===== src/rtl/conv_sched_pkg.sv =====
// conv_sched_pkg: shared types and helpers for the convolution kernel scheduler.
//   state_t     : scheduler FSM state (IDLE, REPLAY)
//   WIN_ELEMS   : number of elements in a 3x3 window
//   pix_t/win_t : window element and window types at the default 8-bit data width
//   kidx_width  : width of the kernel index for a given kernel count (minimum 1)
package conv_sched_pkg;

    typedef enum logic {
        IDLE   = 1'b0,
        REPLAY = 1'b1
    } state_t;

    localparam int WIN_ELEMS      = 9;
    localparam int DEF_DATA_WIDTH = 8;

    typedef logic signed [DEF_DATA_WIDTH-1:0] pix_t;
    typedef pix_t [WIN_ELEMS-1:0]             win_t;

    function automatic int kidx_width(input int n);
        return (n <= 1) ? 1 : $clog2(n);
    endfunction

endpackage


===== src/rtl/conv_kernel_sched_if.sv =====
// conv_kernel_sched_if: window-in / replay-out bus of the kernel scheduler.
//   Handshake: a window transfers on a rising clk edge where valid_i and
//   ready_o are both high; the replay side (valid_o) has no backpressure.
//   Input side : win_i, valid_i, sop_i, eop_i, sof_i, eof_i, ready_o (back)
//   Output side: win_o, kidx_o, valid_o, sop_o, eop_o, sof_o, eof_o, busy_o, err_o
//   Modports   : master = window source / replay sink, slave = scheduler
interface conv_kernel_sched_if #(
    parameter int DATA_WIDTH = 8,
    parameter int KIDX_W     = 4
);
    import conv_sched_pkg::*;

    logic [WIN_ELEMS-1:0][DATA_WIDTH-1:0] win_i;
    logic                                 valid_i;
    logic                                 ready_o;
    logic                                 sop_i;
    logic                                 eop_i;
    logic                                 sof_i;
    logic                                 eof_i;

    logic [WIN_ELEMS-1:0][DATA_WIDTH-1:0] win_o;
    logic [KIDX_W-1:0]                    kidx_o;
    logic                                 valid_o;
    logic                                 sop_o;
    logic                                 eop_o;
    logic                                 sof_o;
    logic                                 eof_o;
    logic                                 busy_o;
    logic                                 err_o;

    modport master (
        output win_i, valid_i, sop_i, eop_i, sof_i, eof_i,
        input  ready_o,
        input  win_o, kidx_o, valid_o, sop_o, eop_o, sof_o, eof_o, busy_o, err_o
    );

    modport slave (
        input  win_i, valid_i, sop_i, eop_i, sof_i, eof_i,
        output ready_o,
        output win_o, kidx_o, valid_o, sop_o, eop_o, sof_o, eof_o, busy_o, err_o
    );

endinterface


===== src/rtl/conv_sched_proto_chk.sv =====
// conv_sched_proto_chk: frame-marker protocol checker for accepted windows.
//   clk, reset_n : clock, asynchronous active-low reset
//   xfer         : a window is accepted this cycle
//   sof, eof     : frame markers of the offered window
//   err          : sticky error, set one cycle after an offending transfer
// An error is a start-of-frame while already inside a frame, or an
// end-of-frame while outside one. A window carrying both markers is a
// complete frame on its own and is never an error.
module conv_sched_proto_chk (
    input  logic clk,
    input  logic reset_n,
    input  logic xfer,
    input  logic sof,
    input  logic eof,
    output logic err
);

    logic in_frame;
    logic err_set;

    assign err_set = xfer && ((sof && !eof && in_frame) || (eof && !sof && !in_frame));

    always_ff @(posedge clk or negedge reset_n) begin
        if (!reset_n) begin
            in_frame <= 1'b0;
            err      <= 1'b0;
        end else begin
            if (xfer) begin
                if (eof) begin
                    in_frame <= 1'b0;
                end else if (sof) begin
                    in_frame <= 1'b1;
                end
            end
            if (err_set) begin
                err <= 1'b1;
            end
        end
    end

endmodule


===== src/rtl/conv_kernel_sched.sv =====
// conv_kernel_sched: holds one 3x3 window and replays it once per kernel so a
// single convolver can walk all KERNEL_NUM weight sets.
//   clk     : rising-edge clock
//   reset_n : asynchronous active-low reset
//   bus     : conv_kernel_sched_if.slave (window in, replay out, busy/err)
// Optional build macro CONV_KERNEL_SCHED_PROTO_CHK_EN adds the frame-marker
// checker driving err_o; without it err_o is constant 0.
module conv_kernel_sched
    import conv_sched_pkg::*;
#(
    parameter int DATA_WIDTH = 8,
    parameter int KERNEL_NUM = 16,
    parameter int KIDX_W     = kidx_width(KERNEL_NUM)
) (
    input  logic               clk,
    input  logic               reset_n,
    conv_kernel_sched_if.slave bus
);

    localparam logic [KIDX_W-1:0] KIDX_LAST = KIDX_W'(KERNEL_NUM - 1);

    state_t                               state, state_n;
    logic [KIDX_W-1:0]                    kidx, kidx_n;
    logic                                 last, ready, xfer;
    logic                                 cap_eop, cap_eof;
    logic                                 sop_n, eop_n, sof_n, eof_n;
    logic                                 sop_q, eop_q, sof_q, eof_q;
    logic [WIN_ELEMS-1:0][DATA_WIDTH-1:0] win_q;

    // The last replay cycle doubles as the accept slot for the next window,
    // which is what makes back-to-back windows gapless.
    assign last  = (state == REPLAY) && (kidx == KIDX_LAST);
    assign ready = (state == IDLE) || last;
    assign xfer  = bus.valid_i && ready;

    always_ff @(posedge clk or negedge reset_n) begin
        if (!reset_n) begin
            state <= IDLE;
            kidx  <= '0;
        end else begin
            state <= state_n;
            kidx  <= kidx_n;
        end
    end

    always_comb begin
        state_n = state;
        kidx_n  = kidx;
        case (state)
            IDLE: begin
                if (xfer) begin
                    state_n = REPLAY;
                    kidx_n  = '0;
                end
            end
            REPLAY: begin
                if (!last) begin
                    kidx_n = kidx + KIDX_W'(1);
                end else begin
                    kidx_n = '0;
                    if (!xfer) begin
                        state_n = IDLE;
                    end
                end
            end
            default: begin
                state_n = IDLE;
                kidx_n  = '0;
            end
        endcase
    end

    // Start markers belong to kidx 0, which is only ever entered by a transfer,
    // so they come straight from the inputs. End markers land on the final
    // kernel: from the inputs when KERNEL_NUM is 1, else from the capture.
    always_comb begin
        sop_n = xfer && bus.sop_i;
        sof_n = xfer && bus.sof_i;
        eop_n = 1'b0;
        eof_n = 1'b0;
        if ((state_n == REPLAY) && (kidx_n == KIDX_LAST)) begin
            eop_n = xfer ? bus.eop_i : cap_eop;
            eof_n = xfer ? bus.eof_i : cap_eof;
        end
    end

    always_ff @(posedge clk or negedge reset_n) begin
        if (!reset_n) begin
            win_q   <= '0;
            cap_eop <= 1'b0;
            cap_eof <= 1'b0;
            sop_q   <= 1'b0;
            eop_q   <= 1'b0;
            sof_q   <= 1'b0;
            eof_q   <= 1'b0;
        end else begin
            if (xfer) begin
                win_q   <= bus.win_i;
                cap_eop <= bus.eop_i;
                cap_eof <= bus.eof_i;
            end
            sop_q <= sop_n;
            eop_q <= eop_n;
            sof_q <= sof_n;
            eof_q <= eof_n;
        end
    end

    assign bus.ready_o = ready;
    assign bus.win_o   = win_q;
    assign bus.kidx_o  = kidx;
    assign bus.valid_o = (state == REPLAY);
    assign bus.busy_o  = (state == REPLAY);
    assign bus.sop_o   = sop_q;
    assign bus.eop_o   = eop_q;
    assign bus.sof_o   = sof_q;
    assign bus.eof_o   = eof_q;

`ifdef CONV_KERNEL_SCHED_PROTO_CHK_EN
    logic err;

    conv_sched_proto_chk u_proto_chk (
        .clk     (clk),
        .reset_n (reset_n),
        .xfer    (xfer),
        .sof     (bus.sof_i),
        .eof     (bus.eof_i),
        .err     (err)
    );

    assign bus.err_o = err;
`else
    assign bus.err_o = 1'b0;
`endif

endmodule


===== src/flat_wrapper.sv =====
// flat-port wrapper written by rule: the top's interface ports become plain ports
module conv_kernel_sched_flat import conv_sched_pkg::*;
#(
    parameter int DATA_WIDTH = 8,
    parameter int KERNEL_NUM = 16,
    parameter int KIDX_W     = kidx_width(KERNEL_NUM)
)
  (clk, reset_n, bus_win_i, bus_valid_i, bus_sop_i, bus_eop_i, bus_sof_i, bus_eof_i, bus_ready_o, bus_win_o, bus_kidx_o, bus_valid_o, bus_sop_o, bus_eop_o, bus_sof_o, bus_eof_o, bus_busy_o, bus_err_o);
  conv_kernel_sched_if #(.DATA_WIDTH(DATA_WIDTH), .KIDX_W(KIDX_W)) bus_i ();
  input  logic clk;
  input  logic reset_n;
  input wire logic [$bits(bus_i.win_i)-1:0] bus_win_i;
  input wire logic [$bits(bus_i.valid_i)-1:0] bus_valid_i;
  input wire logic [$bits(bus_i.sop_i)-1:0] bus_sop_i;
  input wire logic [$bits(bus_i.eop_i)-1:0] bus_eop_i;
  input wire logic [$bits(bus_i.sof_i)-1:0] bus_sof_i;
  input wire logic [$bits(bus_i.eof_i)-1:0] bus_eof_i;
  output wire logic [$bits(bus_i.ready_o)-1:0] bus_ready_o;
  output wire logic [$bits(bus_i.win_o)-1:0] bus_win_o;
  output wire logic [$bits(bus_i.kidx_o)-1:0] bus_kidx_o;
  output wire logic [$bits(bus_i.valid_o)-1:0] bus_valid_o;
  output wire logic [$bits(bus_i.sop_o)-1:0] bus_sop_o;
  output wire logic [$bits(bus_i.eop_o)-1:0] bus_eop_o;
  output wire logic [$bits(bus_i.sof_o)-1:0] bus_sof_o;
  output wire logic [$bits(bus_i.eof_o)-1:0] bus_eof_o;
  output wire logic [$bits(bus_i.busy_o)-1:0] bus_busy_o;
  output wire logic [$bits(bus_i.err_o)-1:0] bus_err_o;
  assign bus_i.win_i = bus_win_i;
  assign bus_i.valid_i = bus_valid_i;
  assign bus_i.sop_i = bus_sop_i;
  assign bus_i.eop_i = bus_eop_i;
  assign bus_i.sof_i = bus_sof_i;
  assign bus_i.eof_i = bus_eof_i;
  assign bus_ready_o = bus_i.ready_o;
  assign bus_win_o = bus_i.win_o;
  assign bus_kidx_o = bus_i.kidx_o;
  assign bus_valid_o = bus_i.valid_o;
  assign bus_sop_o = bus_i.sop_o;
  assign bus_eop_o = bus_i.eop_o;
  assign bus_sof_o = bus_i.sof_o;
  assign bus_eof_o = bus_i.eof_o;
  assign bus_busy_o = bus_i.busy_o;
  assign bus_err_o = bus_i.err_o;
  conv_kernel_sched #(.DATA_WIDTH(DATA_WIDTH), .KERNEL_NUM(KERNEL_NUM), .KIDX_W(KIDX_W)) u_core (.clk(clk), .reset_n(reset_n), .bus(bus_i));
endmodule

===== config.mk =====
export PLATFORM = ihp-sg13g2
export DESIGN_NAME = conv_kernel_sched_flat
export DESIGN_NICKNAME = d
export VERILOG_FILES = /design/src/rtl/conv_sched_pkg.sv /design/src/rtl/conv_kernel_sched_if.sv /design/src/rtl/conv_sched_proto_chk.sv /design/src/rtl/conv_kernel_sched.sv /design/src/flat_wrapper.sv
export SDC_FILE = /design/constraint.sdc
export NUM_CORES = 1
export LEC_CHECK = 0
export BUFFER_PORTS_ARGS = -buffer_cell sg13g2_buf_2
export CAP_MARGIN = 10
export CORE_MARGIN = 25
export CORE_UTILIZATION = 35
export DETAILED_ROUTE_END_ITERATION = 8
export PLACE_DENSITY = 0.67
export SLEW_MARGIN = 20
export SYNTH_ARGS = -nofsm -noshare
export SYNTH_HDL_FRONTEND = slang
export SYNTH_SLANG_ARGS = --single-unit

===== constraint.sdc =====
create_clock -name clk -period 2.7 [get_ports clk]
set_clock_uncertainty 0.15 [all_clocks]
set_input_delay 0.405 -clock clk [delete_from_list [all_inputs] [get_ports clk]]
set_output_delay 0.405 -clock clk [all_outputs]
set_load 0.05 [all_outputs]

# Yosys cells after proc, flatten, opt, wreduce, memory -nomap -nowiden
# Index checks and enable logic that the tools add are counted.
word_totals:
  in_bits: 79
  wordCells: 37
  output_inout_bits: 84
  register_bits: 83
classes:
  n_bitwise: 1
  reduce_logical: 6
  n_addsub: 1
  eq_ne: 2
  muxes: 10
op_table:
  columns: ["operator", "count"]
  rows:
  - ["4-bit == test, second input constant", 2]
  - ["4-bit two-way mux", 2]
  - ["4-bit case mux with 2 select lines", 1]
  - ["1-bit two-way mux", 6]
  - ["1-bit logical AND", 5]
  - ["4-bit by 1-bit adder with 4-bit output, second input constant", 1]
  - ["1-bit case mux with 2 select lines", 1]
  - ["1-bit logical OR", 1]
  - ["1-bit inverter", 1]

# Depth between registers and ports, before layout
# Gate-level depths: netlist (run 1).
logic_depth:
  depth_word: 9
  depth_mapped: 5
  depth_no_buf: 3

# Worst setup path after synthesis (run 1)
# No wires, ideal clock.
synth_timing:
  kind: "reg2out"
  start: "register u_core.kidx[0], in the netlist u_core.bus.kidx_o[0]"
  end: "output port bus_ready_o"
  path_buffers: 0
  path_slack_ns: 1.321
  t_arrival_ns: 0.824
  required_ns: 2.145
  path_stages_with_launch: 3
  path_cell_list: "dfrbpq_1 nand4_1 nand2_1"
synth_between:
  elab_chain_cells: 3
synth_lines:
  columns: ["element", "line", "text"]
  rows:
  - ["start: declaration", "conv_kernel_sched.sv:23", "logic [KIDX_W-1:0] kidx, kidx_n;"]
  - ["start signal: assignment", "conv_kernel_sched.sv:42", "kidx <= kidx_n;"]
  - ["4-bit == test", "conv_kernel_sched.sv:32", "assign last = (state == REPLAY) && (kidx == KIDX_LAST);"]
  - ["1-bit logical AND", "conv_kernel_sched.sv:32", null]
  - ["1-bit logical OR", "conv_kernel_sched.sv:33", "assign ready = (state == IDLE) || last;"]
  - ["end: declaration", "flat_wrapper.sv:18", "output wire logic [$bits(bus_i.ready_o)-1:0] bus_ready_o;"]
# Every way passes these cells.

# Worst setup path after layout (run 1)
layout_timing:
  start: "register u_core.kidx[1], in the netlist u_core.bus.kidx_o[1]"
  end: "output port bus_ready_o"
# The elaborated chain is that of the path after synthesis.

==> results of run 1 <==
[power by group through the flow]
stage                     Clock (mW)  Sequential [mW]  Combinational, mW
after CTS                      0.798             2.68               2.00
final                          0.780             2.67               1.97
after floorplan                    0             3.57              0.463
after global placement             0             2.68               1.98
after global routing           0.850             2.73               2.07
after detailed placement           0             2.69               2.00
[cell usage after synthesis]
cell | number | area share (%)
dfrbpq_1 | 83 | 70
mux2_1 | 74 | 23
buf_8 | 5 | 2.0
and2_1 | 4 | 0.62
inv_1 | 4 | 0.37
buf_1 | 3 | 0.37
buf_2 | 3 | 0.47
nand2_1 | 3 | 0.37
a21oi_1 | 2 | 0.31
nand4_1 | 2 | 0.37
o21ai_1 | 2 | 0.31
a21o_1 | 1 | 0.22
a21oi_2 | 1 | 0.25
a22oi_1 | 1 | 0.19
and4_1 | 1 | 0.25
nand3_1 | 1 | 0.16
nand3b_1 | 1 | 0.22
nor2_1 | 1 | 0.12
nor2b_1 | 1 | 0.16
tielo | 1 | 0.12
xor2_1 | 1 | 0.25
[critical path, cell delays in order (launching register included)]
cell      delay (ns)
dfrbpq_1        0.27
nand4_1         0.21
nand2_1         0.09
buf_2           0.16
[cells by family (layout without fill, tap and decap cells)]
| kind of cell | Yosys count | after routing |
|---|---|---|
| compound gates | 7 | 7 |
| xor+xnor | 1 | 1 |
| buf+inv | 15 | 220 |
| flops | 83 | 83 |
| mux | 74 | 74 |
| other cells | 1 | 1 |
| simple gates | 14 | 14 |
[layout make-up]
| class | instances | area share, % |
|---|---|---|
| clock buffers | 17 | 5.04 |
| clock inverters | 13 | 0.910 |
| inverters | 4 | 0.280 |
| multi-input cells | 96 | 20.1 |
| flip-flops and latches | 83 | 52.3 |
| tie cells | 1 | 0.0933 |
| repair buffers | 186 | 21.3 |
[per-layer routing]
metal | routed length (um) | vias up
Metal1 | - | 1148
Metal5 | 0 | -
Metal3 | 6330 | 0
Metal4 | 0 | 0
Metal2 | 7350 | 958
[metrics by stage]
stage | area, um^2 | hold slack, ns | worst slack, ns | util [%] | instances
after CTS | 7770 | 0.0609 | 1.03 | 48.6 | 400
after floorplan | 5830 | 0.104 | 1.32 | - | 195
final | 7770 | 0.0719 | 1.07 | 48.6 | 400
after global routing | 7770 | 0.0415 | 0.931 | 48.6 | 400
after detailed placement | 7310 | 0.119 | 1.04 | 45.7 | 370
after global placement | 7310 | 0.116 | 1.10 | 45.7 | 370
[flip-flops by register name, indices dropped and copies added (netlist names)]
name               flops
u_core.cap_eop         1
u_core.bus.busy_o      1
u_core.bus.kidx_o      4
u_core.bus.sof_o       1
u_core.bus.win_o      72
u_core.bus.eof_o       1
u_core.bus.eop_o       1
u_core.bus.sop_o       1
u_core.cap_eof         1
[worst min path at each step]
stage,to,slack (ns)
after floorplan,u_core.bus.eof_o$_DFF_PN0_,0.10
after global placement,u_core.bus.eof_o$_DFF_PN0_,0.12
after detailed placement,u_core.bus.eop_o$_DFF_PN0_,0.12
after CTS,u_core.bus.sop_o$_DFF_PN0_,0.06
after global routing,u_core.bus.sof_o$_DFF_PN0_,0.04
final,u_core.bus.sof_o$_DFF_PN0_,0.07
==> results.json, run 1 <==
{
  "start_util_pct": 36.4,
  "synth_mux_area_share_pct": 23.0,
  "synthSimpleGateAreaFrac_pct": 2.27,
  "portBuffers": 161,
  "peakVddDrop_uv": 9200,
  "setup_viol": 0,
  "grt.busiest_layer": "Metal2",
  "rr_worst_depth": 5,
  "grt_pass1_vias": 2456,
  "gp_congestion": 0.598,
  "endpoint": "bus_ready_o",
  "num_io_pins": 163,
  "totalPowerFinal_mw": 5.42,
  "leakage_nw": 567,
  "syn-cell-area_um2": 5830,
  "use_metal3_pct": 9.51,
  "synth_warnings": 1,
  "cts_resized": 0,
  "drt-pass1-iter-count": 3,
  "cts_sinks": 83,
  "violations": "max-fanout violations",
  "vias_per_cell": 5.27,
  "multi_input_area_um2": 1560,
  "final_common_cell": "buf_2",
  "r2r-end": "u_core.bus.win_o[35]$_DFFE_PN0P_",
  "clk_latency_ns": 0.33,
  "grtUsageTotal_pct": 5.70,
  "dieArea_um2": 32000,
  "rows": 33,
  "wl_per_cell_um": 34.2,
  "antenna_found_initial": 0,
  "grt-ovfl-total": 0,
  "drv_slew": 0,
  "min_from": "bus_sof_i",
  "ys_ff_latch": 83,
  "metal2_usage_pct": 13.7,
  "fin_crit_sh_pct": 60.3,
  "start_kind": "register",
  "area_growth_pct": 33.4,
  "cp.required_ns": 2.14,
  "seq_power_share_pct": 49.3,
  "synth_area_per_cell_um2": 29.9,
  "num-nets-final": 468,
  "cts_setup_buffers": 0,
  "nFillCells": 905,
  "grt_pass1_wl_mm": 19.0,
  "die_x_um": 179,
  "synth-seq-area-share_pct": 69.8,
  "clk_pin_slew_ns": 0.03,
  "syn_inst": 195,
  "synth_cell_types": 21,
  "drive_above_1_share_pct": 45.5,
  "crit_type": "register to output pin",
  "nWellTaps": 0,
  "clockBufferDepth": 2,
  "fp.dieH_um": 179,
  "synth_comb_area_leader": "multiplexers",
  "drc": 0,
  "cts-root-buf": "buf_4",
  "p_per_area_nw_per_um2": 698,
  "cp_max_fo": 8,
  "dp_hpwl_mm": 11.4,
  "coreArea_um2": 16000,
  "crit_path_end_kind": "output pin",
  "drv_fanout": 1,
  "crit_path_start": "u_core.bus.kidx_o[1]$_DFF_PN0_",
  "tightest_slew_ns": 0.247,
  "arrival_ns": 1.07,
  "synth_nets": 274,
  "period_needed_ns": 1.63,
  "wl_mm": 13.7,
  "cts_tree": "built",
  "p_sw_share_pct": 33.5,
  "grt_max_degree": 17,
  "grt_util_metal4_pct": 0,
  "maxCapViolations": 0,
  "max_freq_mhz": 614,
  "finalHoldViolations": 0,
  "final_antenna_net_count": 0,
  "min_delay_path_depth": 2,
  "fin_setup_tns_ns": 0,
  "status": "complete, but fails checks",
  "antenna_cells": 0,
  "final-seq-area_um2": 4070,
  "hold_path_class": "primary input to register",
  "htree_levels": 4,
  "cts_buffers": 17,
  "drtIter0Drc": 63,
  "worstReg2RegStart": "u_core.bus.kidx_o[1]$_DFF_PN0_",
  "pwr-share-comb_pct": 36.3,
  "r2r_slack_ns": 1.08,
  "synth_compound_area_share_pct": 1.28,
  "synth_xor_area_share_pct": 0.249,
  "rsz0062_at_grt": "false",
  "layout_common_cells": "163 x buf_2, 83 x dfrbpq_1, 74 x mux2_1, 22 x buf_1, 17 x inv_1",
  "p_clk_share_pct": 14.4,
  "switchingPower_mw": 1.82,
  "slew_headroom_pct": 90.2,
  "ctsHoldBuffers": 0,
  "via_count": 2106,
  "power.internal_mw": 3.60
}
Power figures use the tool's default switching activity.
==> run 2, diff against run 1 <==
clock period = 1.7 ns   (was 2.7 ns; I/O delays follow)
==> run 2 against run 1 <==
Net effect: clock power is 59% higher; first-iteration DRC count is 60% higher; register-to-register slack worse by 0.92 ns; the run still ends with max-fanout violations unresolved; worst setup slack worse by 0.91 ns; largest cell class unchanged; critical path depth is 3 higher; combinational power is 68% higher; global-route usage is 0.86 points higher; worst hold slack better by 0.048 ns; cell count is 21% higher; final area is 17% higher.
==> results.json, run 2 (synthesis gave the netlist of run 1 again) <==
{
  "wl_per_cell_um": 32.2,
  "max_freq_mhz": 651,
  "path_delay_family": "buffers and inverters",
  "htree_levels": 4,
  "fin_setup_tns_ns": 0,
  "drive_above_1_share_pct": 38.5,
  "violations": "max-fanout violations",
  "cts_sinks": 83,
  "num_io_pins": 163,
  "min_from": "u_core.cap_eop$_DFF_PN0_",
  "fp.dieH_um": 179,
  "area_growth_pct": 56.0,
  "grt_pass1_wl_mm": 22.0,
  "vias_per_cell": 5.12,
  "grt-ovfl-total": 0,
  "dieArea_um2": 32000,
  "hold_end": "u_core.bus.eop_o$_DFF_PN0_",
  "gp_congestion": 0.586,
  "path_buf_inv": 3,
  "rr_worst_depth": 6,
  "crit_type": "register to register",
  "num-nets-final": 551,
  "rsz0062_at_grt": "false",
  "final-seq-area_um2": 4070,
  "place_area_um2": 7350,
  "worst_path_largest_cell_delay_ns": 0.26,
  "finalInstanceArea_um2": 9090,
  "start_util_pct": 36.4,
  "antenna_found_initial": 0,
  "layout_common_cells": "168 x buf_2, 83 x dfrbpq_1, 78 x dlygate4sd3_1, 74 x mux2_1, 23 x buf_1",
  "fin_hold_ws_ns": 0.120,
  "path_cells": "nand4_1 -> a21oi_2 -> buf_2 -> buf_2 -> buf_1 -> mux2_1",
  "clk_latency_ns": 0.33,
  "fin_crit_sh_pct": 90.3,
  "r2r-end": "u_core.bus.win_o[4]$_DFFE_PN0P_",
  "largest_reg_flops": 72,
  "tightest_slew_ns": 0.243,
  "slew_headroom_pct": 90.3,
  "crit_path_end_kind": "register",
  "leakage_nw": 520,
  "portBuffers": 161,
  "maxCapViolations": 0,
  "finalHoldViolations": 0,
  "p_per_area_nw_per_um2": 968,
  "min_delay_path_depth": 1,
  "r2r_slack_ns": 0.16,
  "wl_metal2_mm": 9.00,
  "drc": 0,
  "grtUsageTotal_pct": 6.56,
  "crit_cells": 6,
  "drv_fanout": 1,
  "antenna_cells": 0,
  "peakVddDrop_uv": 6240,
  "clockBufferDepth": 2,
  "setup_viol": 0,
  "worstReg2RegStart": "u_core.bus.kidx_o[1]$_DFF_PN0_",
  "cts_setup_buffers": 0,
  "final_common_cell": "buf_2",
  "route.metal3.wl_mm": 6.45,
  "grt_pass1_vias": 2755,
  "totalPowerFinal_mw": 8.79,
  "status": "complete, but fails checks",
  "drtIter0Drc": 101,
  "cp_max_fo": 8,
  "grt_max_degree": 17,
  "clk_pin_slew_ns": 0.04,
  "start_kind": "register",
  "cp.required_ns": 1.76,
  "cts_resized": 0,
  "coreArea_um2": 16000,
  "ctsHoldBuffers": 78,
  "period_needed_ns": 1.54,
  "cp_slowest_cell": "dfrbpq_1",
  "path_common_cell": "buf_2",
  "cts_tree": "built",
  "rows": 33,
  "multi_input_area_um2": 1560,
  "dr_wl_metal4_um": 102,
  "die_x_um": 179,
  "post-route-util_pct": 56.8,
  "cts_buffers": 17,
  "nFillCells": 795,
  "wl_mm": 15.6,
  "via_count": 2473,
  "arrival_ns": 1.60,
  "drt-pass1-iter-count": 4,
  "final_antenna_net_count": 0,
  "cts-root-buf": "buf_4",
  "nWellTaps": 0,
  "drv_slew": 0,
  "hold_path_class": "register to register",
  "dp_hpwl_mm": 11.5
}
-- run 2: final cells by class --
cell class                      count  area share, %
Sequential cell                    83           44.7
Timing Repair Buffer              269           32.6
Inverter                            4          0.240
Multi-Input combinational cell     96           17.2
Clock inverter                     13          0.779
Clock buffer                       17           4.31
Tie cell                            1         0.0799
-- run 2: worst reg2reg max path, stage delays in order (launching register included) --
cell and delay [ns]:
dfrbpq_1 0.26, nand4_1 0.20, a21oi_2 0.12, buf_2 0.14, buf_2 0.12, buf_1 0.22, mux2_1 0.21
-- run 2: how the worst max path moves through the flow --
stage | from | endpoint
5_1_grt | u_core.bus.kidx_o[1]$_DFF_PN0_ | u_core.bus.win_o[4]$_DFFE_PN0P_
3_3_place_gp | u_core.bus.kidx_o[1]$_DFF_PN0_ | u_core.bus.win_o[12]$_DFFE_PN0P_
2_1_floorplan | u_core.bus.kidx_o[0]$_DFF_PN0_ | u_core.bus.win_o[10]$_DFFE_PN0P_
3_5_place_dp | u_core.bus.kidx_o[0]$_DFF_PN0_ | u_core.bus.win_o[61]$_DFFE_PN0P_
4_1_cts | u_core.bus.kidx_o[0]$_DFF_PN0_ | u_core.bus.win_o[70]$_DFFE_PN0P_
6_report | u_core.bus.kidx_o[1]$_DFF_PN0_ | u_core.bus.win_o[4]$_DFFE_PN0P_
-- run 2: where the power goes --
| group | switching (mW) | internal, mW |
|---|---|---|
| Sequential | 0.340 | 3.91 |
| Combinational | 2.12 | 1.18 |
| Clock | 0.508 | 0.732 |
| Total | 2.96 | 5.83 |
-- run 2: metrics by stage --
step	cells	worst slack (ns)
floorplan	195	0.350
global placement	374	0.305
detailed placement	375	0.170
CTS	483	0.176
global route	483	0.0667
finish	483	0.164
-- run 2: layer usage --
metal	track usage [%]	part of all wire, %	up-vias
Metal1	-	-	1315
Metal2	17.4	58	1130
Metal3	9.72	41	28
Metal4	0	0.66	0
Metal5	0	0	-
==> run 3, diff against run 2 <==
ABC_AREA = 1   (was not set)
PLACE_DENSITY = 0.66   (was 0.67)
==> run 3 against run 2 <==
Net effect: the run still ends with max-fanout violations unresolved; worst setup slack gained 0.15 ns; synthesized cell count is 5.1% higher; combinational power up 5%; die area increased by 2.8%; core utilization shrank 2.5 points; via count down 2.6%; critical path type is now register to output pin; largest cell class unchanged; non-clock buffer count is 3 lower.
==> results.json, run 3 <==
{
  "finalHoldViolations": 0,
  "peakVddDrop_uv": 7470,
  "dieArea_um2": 32900,
  "num_io_pins": 163,
  "netlist.area_leader.share_pct": 67.2,
  "max_freq_mhz": 721,
  "fp.dieH_um": 182,
  "synth_comb_area_leader": "multiplexers",
  "arrival_ns": 0.98,
  "gp_congestion": 0.585,
  "synthSimpleGateAreaFrac_pct": 4.65,
  "rsz0062_at_grt": "false",
  "grt_pass1_wl_mm": 21.4,
  "cts_buffers": 17,
  "setup_viol": 0,
  "fin_setup_tns_ns": 0,
  "drv_slew": 0,
  "coreArea_um2": 16800,
  "via_count": 2408,
  "yosysTopAreaCell": "dfrbpq_1",
  "wl_mm": 14.6,
  "leakage_nw": 575,
  "synth_most_common_cell": "dfrbpq_1",
  "synth_xor_area_share_pct": 0.240,
  "drc": 0,
  "htree_levels": 4,
  "synth-seq-area-share_pct": 67.2,
  "totalPowerFinal_mw": 8.98,
  "cp.required_ns": 1.29,
  "start_kind": "register",
  "drtIter0Drc": 86,
  "tightest_slew_ns": 0.229,
  "slew_headroom_pct": 90.8,
  "synth_cell_types": 19,
  "cts_tree": "built",
  "hold_path_class": "primary input to register",
  "rows": 34,
  "final_antenna_net_count": 0,
  "cp_max_fo": 5,
  "area_growth_pct": 51.2,
  "syn_inst": 205,
  "syn-cell-area_um2": 6050,
  "final_common_cell": "buf_2",
  "antenna_cells": 0,
  "die_x_um": 182,
  "synthFlopType": "dfrbpq_1",
  "synth_area_per_cell_um2": 29.5,
  "p_per_area_nw_per_um2": 981,
  "status": "complete, but fails checks",
  "drt-pass1-iter-count": 4,
  "synth_commonest_cells": "83 x dfrbpq_1, 72 x mux2_1, 7 x nand2_1, 7 x nor2_2, 6 x buf_16",
  "grt-ovfl-total": 0,
  "antenna_found_initial": 0,
  "fin_crit_sh_pct": 81.6,
  "layout_common_cells": "167 x buf_2, 83 x dfrbpq_1, 76 x dlygate4sd3_1, 72 x mux2_1, 20 x buf_1",
  "start_util_pct": 35.9,
  "dp_hpwl_mm": 11.1,
  "ys_ff_latch": 83,
  "synth_mux_area_share_pct": 21.6,
  "nFillCells": 838,
  "grt_pass1_vias": 2731,
  "largest_reg_flops": 72,
  "vias_per_cell": 4.90,
  "drive_above_1_share_pct": 40.1,
  "clk_latency_ns": 0.33,
  "grtUsageTotal_pct": 6.00,
  "grt_max_degree": 17,
  "synth_warnings": 1,
  "wl_per_cell_um": 29.8,
  "crit_path_end_kind": "output pin",
  "cts-root-buf": "buf_4",
  "clk_pin_slew_ns": 0.03,
  "clockBufferDepth": 2,
  "nWellTaps": 0,
  "violations": "max-fanout violations",
  "crit_type": "register to output pin",
  "synth_nets": 284,
  "maxCapViolations": 0,
  "cts_sinks": 83,
  "synth_compound_area_share_pct": 0.150,
  "synth.top_cells.by_area": "dfrbpq_1 67%, mux2_1 22%, buf_16 4.5%",
  "num-nets-final": 559,
  "period_needed_ns": 1.39,
  "portBuffers": 161,
  "drv_fanout": 1
}
run 3: changes by cell type after synthesis, sizes merged, moves of 2 or more:
cell | before | now
nand4 | 2 | 0
nand3 | 1 | 3
nor2 | 1 | 9
and2 | 4 | 1
nor3 | 0 | 2
o21ai | 2 | 0
a21oi | 3 | 1
mux2 | 74 | 72
inv | 4 | 6
nand2b | 0 | 2
nor2b | 1 | 5
nand2 | 3 | 9
run 3: cell type report:
| cell class | instances | area, um^2 | area share (%) |
|---|---|---|---|
| timing repair buffer | 266 | 2970 | 32.5 |
| multi-input combinational | 105 | 1610 | 17.6 |
| sequential | 83 | 4070 | 44.4 |
| clock buffer | 17 | 392 | 4.28 |
| inverter | 6 | 34.5 | 0.377 |
| tie | 1 | 7.26 | 0.0793 |
| clock inverter | 13 | 70.8 | 0.773 |
run 3: metal layers:
layer	routed length (um)	track usage, %	vias up	part of all wire [%]
Metal5	0	0	-	0
Metal2	8310	15.1	1072	57
Metal3	6320	9.50	2	43
Metal1	-	-	1334	-
Metal4	6	0	0	0.041
run 3: where the power goes:
group | internal (mW) | switching [mW]
sequential | 3.94 | 0.315
combinational | 1.29 | 2.19
clock | 0.732 | 0.508
total | 5.96 | 3.02
run 3: worst paths after layout:
kind	to	cells past startpoint	startpoint	slack, ns
setup / recovery	bus_ready_o	5	u_core.bus.kidx_o[1]$_DFF_PN0_	0.31
hold / removal	u_core.bus.busy_o$_DFF_PN0_	3	bus_valid_i	0.02
setup reg to reg	u_core.bus.win_o[5]$_DFFE_PN0P_	7	u_core.bus.kidx_o[1]$_DFF_PN0_	0.33
hold reg to reg	u_core.cap_eof$_DFF_PN0_	2	u_core.cap_eof$_DFF_PN0_	0.15
max in group asynchronous	u_core.bus.win_o[68]$_DFFE_PN0P_	3	reset_n	0.98
min in group asynchronous	u_core.bus.win_o[39]$_DFFE_PN0P_	2	reset_n	0.10
run 3: what timing repair did:
| action | 4_1_cts | 5_1_grt |
|---|---|---|
| hold endpoints to repair | 76 | 0 |
| hold buffers | 76 | 0 |
| setup buffers | 0 | 0 |
| resized for setup | 0 | 0 |
run 3: per-stage QoR:
stage / utilization, % / setup slack, ns / std cells / hold WS (ns) / area (um^2)
2_1_floorplan: - / 0.369 / 205 / 0.131 / 6050
3_3_place_gp: 44.2 / 0.352 / 385 / 0.142 / 7450
3_5_place_dp: 44.2 / 0.326 / 385 / 0.142 / 7450
4_1_cts: 54.4 / 0.302 / 491 / 0.00314 / 9150
5_1_grt: 54.4 / 0.212 / 491 / 0.00367 / 9150
6_report: 54.4 / 0.313 / 491 / 0.0200 / 9150
run 3: logic make-up (layout without fill, tap and decap cells):
kind of cell	after synthesis	after routing
AO/OA/AOI/OAI	1	1
XOR/XNOR	1	1
buffers and inverters	16	302
flip-flops	83	83
multiplexers	72	72
other	1	1
AND/OR/NAND/NOR	31	31
run 3: critical path, cell delays in order, from the launching register on:
cell and delay [ns]:
dfrbpq_1 0.22, nand2_2 0.09, nor2_2 0.07, nor2_2 0.05, inv_1 0.06, buf_2 0.16
